[src/rtl/syn_harness_pkg.sv]
// Shared definitions for the serial signature compactor: FSM encodings,
// the all-ones seed and the default CRC polynomial.
package syn_harness_pkg;

  typedef enum logic [1:0] {
    ST_IDLE  = 2'd0,
    ST_ACCUM = 2'd1,
    ST_HOLD  = 2'd2
  } state_e;

  // Wide enough for any practical signature; users slice the low bits.
  localparam logic [63:0] SEED_ONES    = '1;
  localparam logic [15:0] DEFAULT_POLY = 16'h1021;

endpackage

[src/rtl/syn_harness_misr.sv]
// Galois-form signature step register: seed load has priority over the
// per-bit fold; next_o exposes the value the register takes when enabled.
module syn_harness_misr
  import syn_harness_pkg::*;
#(
  parameter int                   SIG_WIDTH = 16,
  parameter logic [SIG_WIDTH-1:0] POLY      = SIG_WIDTH'(DEFAULT_POLY)
) (
  input  logic                 clk,
  input  logic                 load_i,
  input  logic                 en_i,
  input  logic                 bit_i,
  output logic [SIG_WIDTH-1:0] next_o
);

  localparam logic [SIG_WIDTH-1:0] SEED = SEED_ONES[SIG_WIDTH-1:0];

  logic [SIG_WIDTH-1:0] acc_q;
  logic [SIG_WIDTH-1:0] acc_d;
  logic                 fb;

  always_comb begin
    fb     = acc_q[SIG_WIDTH-1] ^ bit_i;
    next_o = {acc_q[SIG_WIDTH-2:0], 1'b0} ^ (fb ? POLY : '0);
    acc_d  = acc_q;
    if (load_i) begin
      acc_d = SEED;
    end else if (en_i) begin
      acc_d = next_o;
    end
  end

  // Datapath only: always seeded before use, so no reset is needed.
  always_ff @(posedge clk) begin
    acc_q <= acc_d;
  end

endmodule

[src/rtl/syn_harness_sig.sv]
// Serial signature compactor: folds WIN_LEN harness bits into a MISR and
// offers the result on a valid/ready port. SYN_HARNESS_SIG_AUTO_EN selects
// continuous back-to-back windows with a sticky overrun flag.
module syn_harness_sig
  import syn_harness_pkg::*;
#(
  parameter int                   SIG_WIDTH = 16,
  parameter int                   WIN_LEN   = 256,
  parameter logic [SIG_WIDTH-1:0] POLY      = SIG_WIDTH'(DEFAULT_POLY)
) (
  input  logic                 clk,
  input  logic                 rst_n,
  input  logic                 start,
  input  logic                 bit_in,
  output logic [SIG_WIDTH-1:0] sig_out,
  output logic                 sig_valid,
  input  logic                 sig_ready,
  output logic                 busy,
  output logic                 overrun
);

  localparam int            CW   = $clog2(WIN_LEN + 1);
  localparam logic [CW-1:0] LAST = CW'(WIN_LEN - 1);

  state_e               state_q;
  logic [CW-1:0]        cnt_q;
  logic [SIG_WIDTH-1:0] sig_q;
  logic                 vld_q;
  logic [SIG_WIDTH-1:0] sig_next;
  logic                 last_bit;
  logic                 seed_load;

  assign last_bit = (state_q == ST_ACCUM) && (cnt_q == LAST);

`ifdef SYN_HARNESS_SIG_AUTO_EN
  // Reseed on completion so the next window folds from the very next edge.
  assign seed_load = ((state_q == ST_IDLE) && start) || last_bit;
`else
  assign seed_load = (state_q == ST_IDLE) && start;
`endif

  syn_harness_misr #(
    .SIG_WIDTH (SIG_WIDTH),
    .POLY      (POLY)
  ) u_misr (
    .clk    (clk),
    .load_i (seed_load),
    .en_i   (state_q == ST_ACCUM),
    .bit_i  (bit_in),
    .next_o (sig_next)
  );

  always_ff @(posedge clk or negedge rst_n) begin
    if (!rst_n) begin
      state_q <= ST_IDLE;
      cnt_q   <= '0;
      sig_q   <= '0;
      vld_q   <= 1'b0;
    end else begin
      case (state_q)
        ST_IDLE: begin
          if (start) begin
            state_q <= ST_ACCUM;
            cnt_q   <= '0;
          end
        end
        ST_ACCUM: begin
          if (last_bit) begin
            cnt_q <= '0;
            sig_q <= sig_next;
            vld_q <= 1'b1;
`ifndef SYN_HARNESS_SIG_AUTO_EN
            state_q <= ST_HOLD;
`endif
          end else begin
            cnt_q <= cnt_q + 1'b1;
`ifdef SYN_HARNESS_SIG_AUTO_EN
            if (vld_q && sig_ready) begin
              vld_q <= 1'b0;
            end
`endif
          end
        end
        ST_HOLD: begin
          if (sig_ready) begin
            vld_q   <= 1'b0;
            state_q <= ST_IDLE;
          end
        end
        default: state_q <= ST_IDLE;
      endcase
    end
  end

`ifdef SYN_HARNESS_SIG_AUTO_EN
  logic ovr_q;

  always_ff @(posedge clk or negedge rst_n) begin
    if (!rst_n) begin
      ovr_q <= 1'b0;
    end else if (last_bit && vld_q && !sig_ready) begin
      ovr_q <= 1'b1;
    end
  end

  assign overrun = ovr_q;
`else
  assign overrun = 1'b0;
`endif

  assign sig_out   = sig_q;
  assign sig_valid = vld_q;
  assign busy      = (state_q == ST_ACCUM);

endmodule

[config.mk]
export PLATFORM = ihp-sg13g2
export DESIGN_NAME = syn_harness_sig
export DESIGN_NICKNAME = d
export VERILOG_FILES = /design/src/rtl/syn_harness_pkg.sv /design/src/rtl/syn_harness_misr.sv /design/src/rtl/syn_harness_sig.sv
export SDC_FILE = /design/constraint.sdc
export NUM_CORES = 1
export LEC_CHECK = 0
export BUFFER_PORTS_ARGS = -buffer_cell sg13g2_buf_4
export CAP_MARGIN = 20
export CORE_MARGIN = 24
export CORE_UTILIZATION = 50
export DETAILED_ROUTE_END_ITERATION = 16
export PLACE_DENSITY = 0.72
export SKIP_LAST_GASP = 1
export SLEW_MARGIN = 25
export SYNTH_ARGS = -nofsm -noshare
export SYNTH_HDL_FRONTEND = slang
export SYNTH_HIERARCHICAL = 1
export SYNTH_SLANG_ARGS = --single-unit
[constraint.sdc]
create_clock -name clk -period 1.6 [get_ports clk]
set_input_delay 0.08 -clock clk [delete_from_list [all_inputs] [get_ports clk]]
set_output_delay 0.08 -clock clk [all_outputs]
set_load 0.05 [all_outputs]
Word-level counts from Yosys, hierarchy flattened
Index checks and enable logic that the tools add are counted.
{"block": "classes", "eq_ne": 6, "mux": 11, "add_sub_neg": 1, "reduce_logical": 9, "bitwise_logic": 2}
{"operator": "two-way mux 9 bit", "n": 2}
{"operator": "case mux 9 bit (2 select lines)", "n": 1}
{"operator": "bitwise XOR 16 bit", "n": 1}
{"operator": "two-way mux 13 bit", "n": 1}
{"operator": "adder 9 x 1 -> 9 bit (second input constant)", "n": 1}
{"operator": "== test 9 x 8 -> 1 bit (second input constant)", "n": 1}
{"operator": "two-way mux 2 bit", "n": 3}
{"operator": "case mux 2 bit (3 select lines)", "n": 1}
{"operator": "AND reduction 3 bit", "n": 2}
{"operator": "!= test 2 bit (second input constant)", "n": 2}
{"operator": "AND reduction 2 bit", "n": 2}
{"operator": "nonzero test 2 bit", "n": 2}
{"operator": "== test 2 x 1 -> 1 bit (second input constant)", "n": 1}
{"operator": "== test 2 bit (second input constant)", "n": 1}
{"operator": "logical AND 1 bit", "n": 2}
{"operator": "logical NOT 2 bit", "n": 1}
{"operator": "two-way mux 1 bit", "n": 2}
{"operator": "!= test 2 x 1 -> 1 bit (second input constant)", "n": 1}
{"operator": "case mux 1 bit (2 select lines)", "n": 1}
{"operator": "bitwise XOR 1 bit", "n": 1}
{"block": "totals", "register_bits": 44, "output_inout_bits": 19, "inputBits": 5, "elab_cells": 34}

Depth between registers and ports, before layout
Gate-level depths: netlist of run 1.
{"block": "depth", "depth_word": 4, "ltp_mapped": 7, "ltp_nobuf": 5}

Cells and area by module
Netlist of run 1, hierarchy kept.
{"module": "syn_harness_sig", "n_inst": 1, "area_per_inst_um2": 2395.0, "seq_area_each_um2": 1371.7, "cells_each": 111}
{"module": "syn_harness_misr", "n_inst": 1, "area_per_inst_um2": 1424.3, "seq_area_each_um2": 783.8, "cells_each": 72}

Worst setup path after synthesis of run 1
Ideal clock, no wire load.
{"block": "synth_path", "path_kind": "reg2reg", "from": "reg cnt_q[0]", "to": "reg sig_q[10], in the netlist sig_out[10]", "path_buffers": 3, "stages_incl_launch_ff": 7, "setup_slack_ns": 0.564, "period_less_slack_ns": 1.036, "required_ns": 1.477, "arrival_time_ns": 0.912, "setup_time_ns": 0.123, "path_cell_list": "dfrbpq_1 -> and3_1 -> buf_8 -> and4_1 -> buf_8 -> buf_16 -> mux2_1"}
{"block": "synth_between", "elab_chain_cells": 3}
{"item": "start, declared", "line_no": "syn_harness_sig.sv:26", "rtl": "logic [CW-1:0] cnt_q;"}
{"item": "start signal, assigned", "line_no": "syn_harness_sig.sv:76", "rtl": "cnt_q <= cnt_q + 1'b1;"}
{"item": "== test 9 x 8 -> 1 bit", "line_no": "syn_harness_sig.sv:33", "rtl": "assign last_bit = (state_q == ST_ACCUM) && (cnt_q == LAST);"}
{"item": "logical AND 1 bit", "line_no": "syn_harness_sig.sv:33"}
{"item": "AND reduction 2 bit (no line)"}
{"item": "end signal, assigned", "line_no": "syn_harness_sig.sv:70", "rtl": "sig_q <= sig_next;"}
{"item": "end, declared", "line_no": "syn_harness_sig.sv:27", "rtl": "logic [SIG_WIDTH-1:0] sig_q;"}
No other way between the ends.
A chain may end at the register's enable or synchronous reset.

Worst setup path after layout of run 1
{"block": "layout_path", "from": "reg cnt_q[3]", "to": "reg sig_q[2], in the netlist sig_out[2]"}
Same word-level chain as after synthesis.

==> results of run 1 <==
Yosys cell counts (all sizes together) (3+ instances only):
cell type   n
a21o        5
a21oi       3
buf        22
dfrbpq     44
inv        12
mux2       34
nand2       4
nand2b      3
nand3       4
nand4       6
nor2        3
o21ai      12
or2        16
xnor2       3
worst max-delay path, stage by stage (launching register included):
cell and delay (ns):
dfrbpq_1 0.25, and4_2 0.22, and4_1 0.17, buf_1 0.21, mux2_2 0.23
registers in the layout, indices dropped and copies added, names as in the netlist:
register,cells
sig_out,16
u_misr/acc_q,16
cnt_q,9
state_q,2
sig_valid,1
cells by family (layout without fill, tap and decap cells):
kind of cell	after synthesis	after routing
muxes	34	34
buffers and inverters	34	60
AOI/OAI and AO/OA	21	21
other	2	17
DFF	44	44
xor gates and xnor gates	3	3
and+or+nand+nor	45	45
final timing paths:
check	endpoint	cells past startpoint	from
max in group asynchronous	sig_out[2]$_DFFE_PN0P_	2	rst_n
min in group clk	state_q[0]$_DFFE_PN0P_	3	start
worst max-delay path	sig_out[2]$_DFFE_PN0P_	4	cnt_q[3]$_DFFE_PN0P_
worst min register to register	cnt_q[8]$_DFFE_PN0P_	1	cnt_q[8]$_DFFE_PN0P_
worst max register to register	sig_out[2]$_DFFE_PN0P_	4	cnt_q[3]$_DFFE_PN0P_
worst min-delay path	cnt_q[1]$_DFFE_PN0P_	1	rst_n
what timing repair did:
action	CTS	global route
hold buffers	1	0
hold endpoints to repair	1	0
resized for setup	0	0
stage by stage:
step / power [W] / cells / util, % / worst slack, ns / area, sq um
6_report: 0.00291 / 224 / 58.5 / 0.412 / 4250
5_1_grt: 0.00305 / 224 / 58.5 / 0.331 / 4250
4_1_cts: 0.00293 / 224 / 58.5 / 0.402 / 4250
3_5_place_dp: 0.00248 / 210 / 56.2 / 0.420 / 4080
3_3_place_gp: 0.00244 / 210 / 56.2 / 0.450 / 4080
2_1_floorplan: 0.00242 / 198 / - / 0.564 / 3930
final cells by class:
cell class	instances	area, sq um	area share, %
inverter	12	78.0	1.84
tie	17	123	2.90
clock inverter	4	21.8	0.512
multi-input combinational	103	1320	31.0
timing repair buffer	35	423	9.95
sequential	44	2160	50.7
clock buffer	9	131	3.07
power groups by stage:
stage               sequential (W)  clock (W)  combinational (W)
finish                     0.00200   0.000452           0.000458
global route               0.00203   0.000505           0.000517
CTS                        0.00200   0.000465           0.000463
detailed placement         0.00202          0           0.000456
global placement           0.00200          0           0.000439
floorplan                  0.00196          0           0.000460
layer usage:
| metal | up-vias | routed length, um | share of wire [%] |
|---|---|---|---|
| Metal5 | - | 0 | 0 |
| Metal4 | 0 | 22 | 0.40 |
| Metal3 | 12 | 2310 | 42 |
| Metal2 | 571 | 3150 | 58 |
| Metal1 | 708 | - | - |
==> results.cfg, run 1 <==
[final_layout]
syn2layout_area_growth_pct = 11.3
nets = 227
diodes = 0
drive_above_1_share_pct = 18.3
mostFrequentLayoutCell = dfrbpq_1
nFillCells = 368
layout_common_cells = 44 x dfrbpq_1, 31 x buf_4, 27 x mux2_1

[power]
p_int_w = 0.00233
p_leak_nw = 216
powerDensity_nw_per_um2 = 684
ir_worst_vdd_mv = 8.98
power.share.clock_pct = 15.6
swShare_pct = 19.8
p_switching_w = 0.000576
pwr-share-seq_pct = 68.7
pwr-share-comb_pct = 15.8

[global_route]
grt_usage_pct = 4.37
use_metal3_pct = 6.46
use_metal4_pct = 0
grt_max_degree = 9
grt_pass1_vias = 1347
overflow = 0
grt_pass1_wl_um = 8730
top_usage_layer = Metal2
use_metal2_pct = 11.6
antenna_found_initial = 0

[die]
core_sq_um = 7260
num_tap_cells = 0
io_pins = 24
rows = 22
start_util_pct = 52.6
chipWidth_um = 135
die_area_sq_um = 18300
fp.dieH_um = 135

[clock_network]
postCtsSetupBuffers = 0
h-tree-depth = 3
root_buffer = buf_4
cts_made_buffers = 9
clock_latency_ns = 0.22
cts_tree = built
cts_buffer_depth = 2
cts.sinks = 44
cts.clk_slew.worst_paths_ns = 0.05

[synth]
synth_ff_type = dfrbpq_1
synth-xor-area-share_pct = 1.14
ys_warn_count = 4
synthMuxAreaShare_pct = 16.5
synth-simple-area-share_pct = 11.4
synth_area_leaders = dfrbpq_1 56%, mux2_1 13%, or2_1 3.8%, mux2_2 3.7%, buf_1 3.2%
synth_cell_type_count = 29
synth-seq-area-share_pct = 56.4
synth.avg_cell_area_sq_um = 20.9
synth_compound_area_share_pct = 5.51
synth_top_cell_by_area = dfrbpq_1
synth_cells = 183
syn_area_sq_um = 3820
synth_comb_area_leader = multiplexers
yosysTopAreaCellShare_pct = 56.4
synth-seq-cells = 44

[critical_path]
required_ns = 1.71
cp.arrival_ns = 1.30
worstSetupPathType = register to register
worstSetupStartpointType = register
r2r_setup_slack_ns = 0.41
cp_max_fo = 8
critPathCaptureType = register

[status]
status = finished clean

[placed_design]
place_hpwl_um = 4270
gp_congestion = 0.457
numPortBuffers = 22

[worst_hold_path]
min_path_type = input port to async pin

[sta]
timing_max_transition_violations_final = 0
clock.fmax_mhz = 841
min_period_over_period_pct = 74.3
rsz0062_at_grt = false
final-hold-violation-count = 0
worst_pin_slew_ns = 0.293
setup_viol = 0
tns_ns = 0
skew_ns = 0.00477
drv_fanout = 0
slew_headroom_pct = 88.3
fin_crit_ns = 1.19
whs_ns = 0.0679

[route]
via_per_inst = 5.76
drt_first_iter_violations = 57
drc = 0
drtAntennaViolNets = 0
vias = 1291
wl_per_cell_um = 24.5
wl_um = 5480
drtPass1Iterations = 4

[flow_run]
cap_violations = 0
(Power assumes the default switching activity.)
==> run 2: changes to the inputs <==
- ABC_AREA: not set -> 1
- clock period: 1.6 -> 1.2 ns (I/O delays scaled with it)
==> results.cfg, run 2 <==
[sta]
rsz0062_at_grt = false
drv_fanout = 0
clock.fmax_mhz = 880
timing_max_transition_violations_final = 0
min_period_over_period_pct = 94.7
whs_ns = 0.0475
worst_pin_slew_ns = 0.225
tns_ns = 0
final.setup.worst_slack_ns = 0.0641
fin_crit_ns = 1.14
skew_ns = 0.00254
final-hold-violation-count = 0
slew_headroom_pct = 91.0
setup_viol = 0

[synth]
synth_top_cell_by_area = dfrbpq_1
synth_cells = 231
synth-simple-area-share_pct = 20.0
synth_most_common_cell = dfrbpq_1
synth.avg_cell_area_sq_um = 16.2
synth_ff_type = dfrbpq_1
synthMuxAreaShare_pct = 0
yosysTopAreaCellShare_pct = 57.8
synth-xor-area-share_pct = 0
syn_area_sq_um = 3730
synth-seq-area-share_pct = 57.8
synth_commonest_cells = 44 x dfrbpq_1, 39 x nand2_1, 28 x a21oi_1, 28 x inv_1, 24 x nand3_1
synth_comb_area_leader = simple AND/OR/NAND/NOR gates
synth_compound_area_share_pct = 10.8
synth_area_leaders = dfrbpq_1 58%, nand2_1 7.6%, a21oi_1 6.8%, nand3_1 5.8%, inv_1 4.1%
ys_warn_count = 4
synth_cell_type_count = 23
synth-seq-cells = 44

[power]
swShare_pct = 21.8
p_switching_w = 0.000830
powerDensity_nw_per_um2 = 892
p_int_w = 0.00298
ir_worst_vdd_mv = 11.7
pwr-share-comb_pct = 14.7
p_leak_nw = 203
pwr-share-seq_pct = 69.6
power.share.clock_pct = 15.7

[final_layout]
drive_above_1_share_pct = 16.1
utilization_pct = 59.9
layout_common_cells = 44 x dfrbpq_1, 39 x nand2_1, 32 x inv_1
diodes = 0
syn2layout_area_growth_pct = 14.6
nets = 288
nFillCells = 381
mostFrequentLayoutCell = dfrbpq_1

[die]
num_tap_cells = 0
die_area_sq_um = 18100
chipWidth_um = 134
start_util_pct = 52.2
rows = 22
fp.dieH_um = 134
io_pins = 24
core_sq_um = 7150

[placed_design]
numPortBuffers = 22
gp_congestion = 0.501
place_hpwl_um = 4380
dp_slack_ns = 0.0792

[critical_path]
cp_max_fo = 5
worstSetupStartpointType = register
critPathMaxStageDelay_ns = 0.21
path_common_cell = nand2_1
r2r_setup_slack_ns = 0.06
worstSetupPathType = register to register
cp_slowest_cell = dfrbpq_1
cp.arrival_ns = 1.25
required_ns = 1.31
critPathCaptureType = register
crit_chain = nand3_1, nor3_1, nand4_1, buf_2, buf_1, nand2_1, nand2_1

[route]
via_per_inst = 5.54
vias = 1580
wl_per_cell_um = 19.4
drt_first_iter_violations = 96
wl_um = 5520
drtAntennaViolNets = 0
drtPass1Iterations = 4
drc = 0

[clock_network]
cts_buffer_depth = 2
cts.sinks = 44
cts_tree = built
clock_latency_ns = 0.22
ctsHoldBuffers = 0
cts.clk_slew.worst_paths_ns = 0.04
cts_made_buffers = 9
h-tree-depth = 3
root_buffer = buf_4

[global_route]
grt_usage_pct = 4.53
overflow = 0
grt_pass1_vias = 1605
antenna_found_initial = 0
grt_max_degree = 9
grt_pass1_wl_um = 8990

[worst_hold_path]
min_path_type = input port to async pin

[status]
status = finished clean

[flow_run]
cap_violations = 0
-- run 2: cell count changes in the layout (fill, tap and decap cells not counted), sizes merged, moves of 4 or more --
cell | before | now
or2 | 16 | 0
a21o | 5 | 1
nand4 | 6 | 2
inv | 16 | 34
a21oi | 3 | 28
nand2 | 4 | 46
nor3 | 0 | 6
nand3 | 4 | 24
mux2 | 34 | 0
buf | 43 | 58
-- run 2: kinds of logic (layout without fill, tap and decap cells) --
group,Yosys count,in the layout
AOI/OAI and AO/OA,44,44
buffers and inverters,53,92
other,2,17
DFF,44,44
and+or+nand+nor,88,88
-- run 2: worst paths after layout --
| check | from | endpoint | depth (start not counted) |
|---|---|---|---|
| max | cnt_q[1]$_DFFE_PN0P_ | sig_out[3]$_DFFE_PN0P_ | 7 |
| min | rst_n | sig_out[2]$_DFFE_PN0P_ | 1 |
| max reg2reg | cnt_q[1]$_DFFE_PN0P_ | sig_out[3]$_DFFE_PN0P_ | 7 |
| min reg2reg | cnt_q[8]$_DFFE_PN0P_ | cnt_q[8]$_DFFE_PN0P_ | 1 |
| max in group asynchronous | rst_n | state_q[0]$_DFFE_PN0P_ | 2 |
| min in group clk | sig_ready | state_q[1]$_DFFE_PN0P_ | 4 |
-- run 2: routing by layer --
metal	routed length [um]	vias up	global-route usage, %
Metal2	2700	691	10.6
Metal4	180	0	0
Metal1	-	857	-
Metal5	0	-	0
Metal3	2650	32	7.79
-- run 2: layout make-up --
type | instances | area [sq um] | share of cell area [%]
tie cells | 17 | 123 | 2.89
inverters | 30 | 174 | 4.07
flip-flops and latches | 44 | 2160 | 50.4
clock inverters | 4 | 21.8 | 0.509
multi-input cells | 132 | 1150 | 26.9
repair buffers | 49 | 521 | 12.2
clock buffers | 9 | 131 | 3.05
-- run 2: metrics by stage --
stage	area, sq um	std cells	total power [W]
floorplan	3840	246	0.00315
global placement	4110	271	0.00322
detailed placement	4110	271	0.00324
CTS	4270	284	0.00383
global route	4280	285	0.00401
finish	4280	285	0.00381
-- run 2: what timing repair did --
action	CTS	global route
endpoints found under the setup margin	0	14
setup buffers	0	1
resized for setup	0	1
-- run 2: power by group through the flow --
| stage | Sequential, W | Combinational, W | Clock [W] |
|---|---|---|---|
| 6_report | 0.00265 | 0.000560 | 0.000600 |
| 5_1_grt | 0.00269 | 0.000651 | 0.000673 |
| 4_1_cts | 0.00266 | 0.000562 | 0.000613 |
| 3_3_place_gp | 0.00267 | 0.000545 | 0 |
| 3_5_place_dp | 0.00269 | 0.000555 | 0 |
| 2_1_floorplan | 0.00262 | 0.000528 | 0 |
-- run 2: worst max-delay path, delay by kind of cell (launching register included) --
family	cells	cell delay, ns
flops	1	0.21
simple gates	5	0.58
buf+inv	2	0.25
==> run 3: changes to the inputs <==
- CORE_MARGIN: 24 -> not set
- clock period: 1.2 -> 1.4 ns (I/O delays scaled with it)
==> results.cfg, run 3 (synthesis results as in run 2) <==
[status]
status = finished clean

[placed_design]
numPortBuffers = 22
gp_congestion = 0.455
place_hpwl_um = 4130
dp_cells = 268

[final_layout]
syn2layout_area_growth_pct = 13.9
drive_above_1_share_pct = 16.7
mostFrequentLayoutCell = dfrbpq_1
diodes = 0
nets = 284
stdcell_count = 281
nFillCells = 387
layout_common_cells = 44 x dfrbpq_1, 39 x nand2_1, 32 x inv_1

[die]
die_area_sq_um = 14700
core_sq_um = 7150
io_pins = 24
chipWidth_um = 121
fp.dieH_um = 121
num_tap_cells = 0
start_util_pct = 52.2
rows = 22

[clock_network]
h-tree-depth = 3
clock_latency_ns = 0.23
root_buffer = buf_4
cts.clk_slew.worst_paths_ns = 0.04
cts_buffer_depth = 2
cts_tree = built
cts_made_buffers = 9
post_cts_resized = 0
cts.sinks = 44
postCtsSetupBuffers = 0
ctsHoldBuffers = 0

[power]
p_switching_w = 0.000702
total_power_w = 0.00326
p_int_w = 0.00256
swShare_pct = 21.5
ir_worst_vdd_mv = 3.76
p_leak_nw = 203
pwr-share-comb_pct = 14.5
powerDensity_nw_per_um2 = 767
pwr-share-seq_pct = 69.8
power.share.clock_pct = 15.6

[route]
drtAntennaViolNets = 0
wl_um = 5280
drt_first_iter_violations = 100
drtPass1Iterations = 4
drc = 0
via_per_inst = 5.37
wl_per_cell_um = 18.8
vias = 1510

[sta]
whs_ns = 0.0569
setup_viol = 0
tns_ns = 0
slew_headroom_pct = 89.7
timing_max_transition_violations_final = 0
min_period_over_period_pct = 88.0
fin_crit_ns = 1.23
clock.fmax_mhz = 812
worst_pin_slew_ns = 0.258
skew_ns = 0.00452
final-hold-violation-count = 0
drv_fanout = 0
rsz0062_at_grt = false

[global_route]
use_metal4_pct = 0
antenna_found_initial = 0
use_metal2_pct = 13.2
grt_usage_pct = 5.47
grt_max_degree = 9
grt_pass1_vias = 1533
grt_pass1_wl_um = 8720
top_usage_layer = Metal2
use_metal3_pct = 9.16
overflow = 0

[critical_path]
critPathCaptureType = register
worstSetupStartpointType = register
cp.arrival_ns = 1.34
worstSetupPathType = register to register
r2r_setup_slack_ns = 0.17
required_ns = 1.51
cp_max_fo = 8

[worst_hold_path]
min_path_type = input port to async pin

[flow_run]
cap_violations = 0
run 3: cell count changes in the layout (fill, tap and decap cells not counted):
cell | previous run | this run
buf_2 | 3 | 4
buf_1 | 24 | 19
run 3: stage by stage:
step                      setup WS [ns]  utilization [%]  cell area [sq um]
after detailed placement          0.186             57.3               4100
after CTS                         0.106             59.4               4250
after floorplan                   0.400                -               3840
after global routing             0.0450             59.5               4250
after global placement            0.243             57.3               4100
final                             0.168             59.5               4250
run 3: path summary, 6_finish.rpt:
kind / from / endpoint / depth (start not counted)
max in group asynchronous: rst_n / sig_out[9]$_DFFE_PN0P_ / 3
worst max register to register: cnt_q[1]$_DFFE_PN0P_ / sig_out[15]$_DFFE_PN0P_ / 7
worst min register to register: cnt_q[4]$_DFFE_PN0P_ / cnt_q[4]$_DFFE_PN0P_ / 1
min in group clk: sig_ready / state_q[1]$_DFFE_PN0P_ / 4
worst max-delay path: cnt_q[1]$_DFFE_PN0P_ / sig_out[15]$_DFFE_PN0P_ / 7
worst min-delay path: rst_n / sig_out[2]$_DFFE_PN0P_ / 1
run 3: area by class of cell:
| type | count | area (sq um) | area share (%) |
|---|---|---|---|
| clock buffers | 9 | 131 | 3.07 |
| multi-input cells | 132 | 1150 | 27.1 |
| clock inverters | 4 | 21.8 | 0.512 |
| flip-flops and latches | 44 | 2160 | 50.7 |
| inverters | 30 | 174 | 4.10 |
| repair buffers | 45 | 494 | 11.6 |
| tie cells | 17 | 123 | 2.90 |
run 3: per-layer routing:
| layer | wire length, um | vias to the layer above |
|---|---|---|
| Metal1 | - | 849 |
| Metal2 | 2800 | 652 |
| Metal3 | 2460 | 9 |
| Metal4 | 22 | 0 |
| Metal5 | 0 | - |
run 3: power groups by stage:
stage | logic, W | clock network (W) | registers [W]
after floorplan | 0.000453 | 0 | 0.00225
after global placement | 0.000462 | 0 | 0.00229
after detailed placement | 0.000472 | 0 | 0.00230
after CTS | 0.000475 | 0.000528 | 0.00228
after global routing | 0.000549 | 0.000583 | 0.00231
final | 0.000474 | 0.000509 | 0.00228
run 3: critical path: stages, from the launching register on:
cell      delay (ns)
dfrbpq_1        0.22
nand2_2         0.08
nor2b_2         0.07
nand3_1         0.14
nor3_2          0.20
buf_1           0.20
nand3_1         0.13
nand2_1         0.06
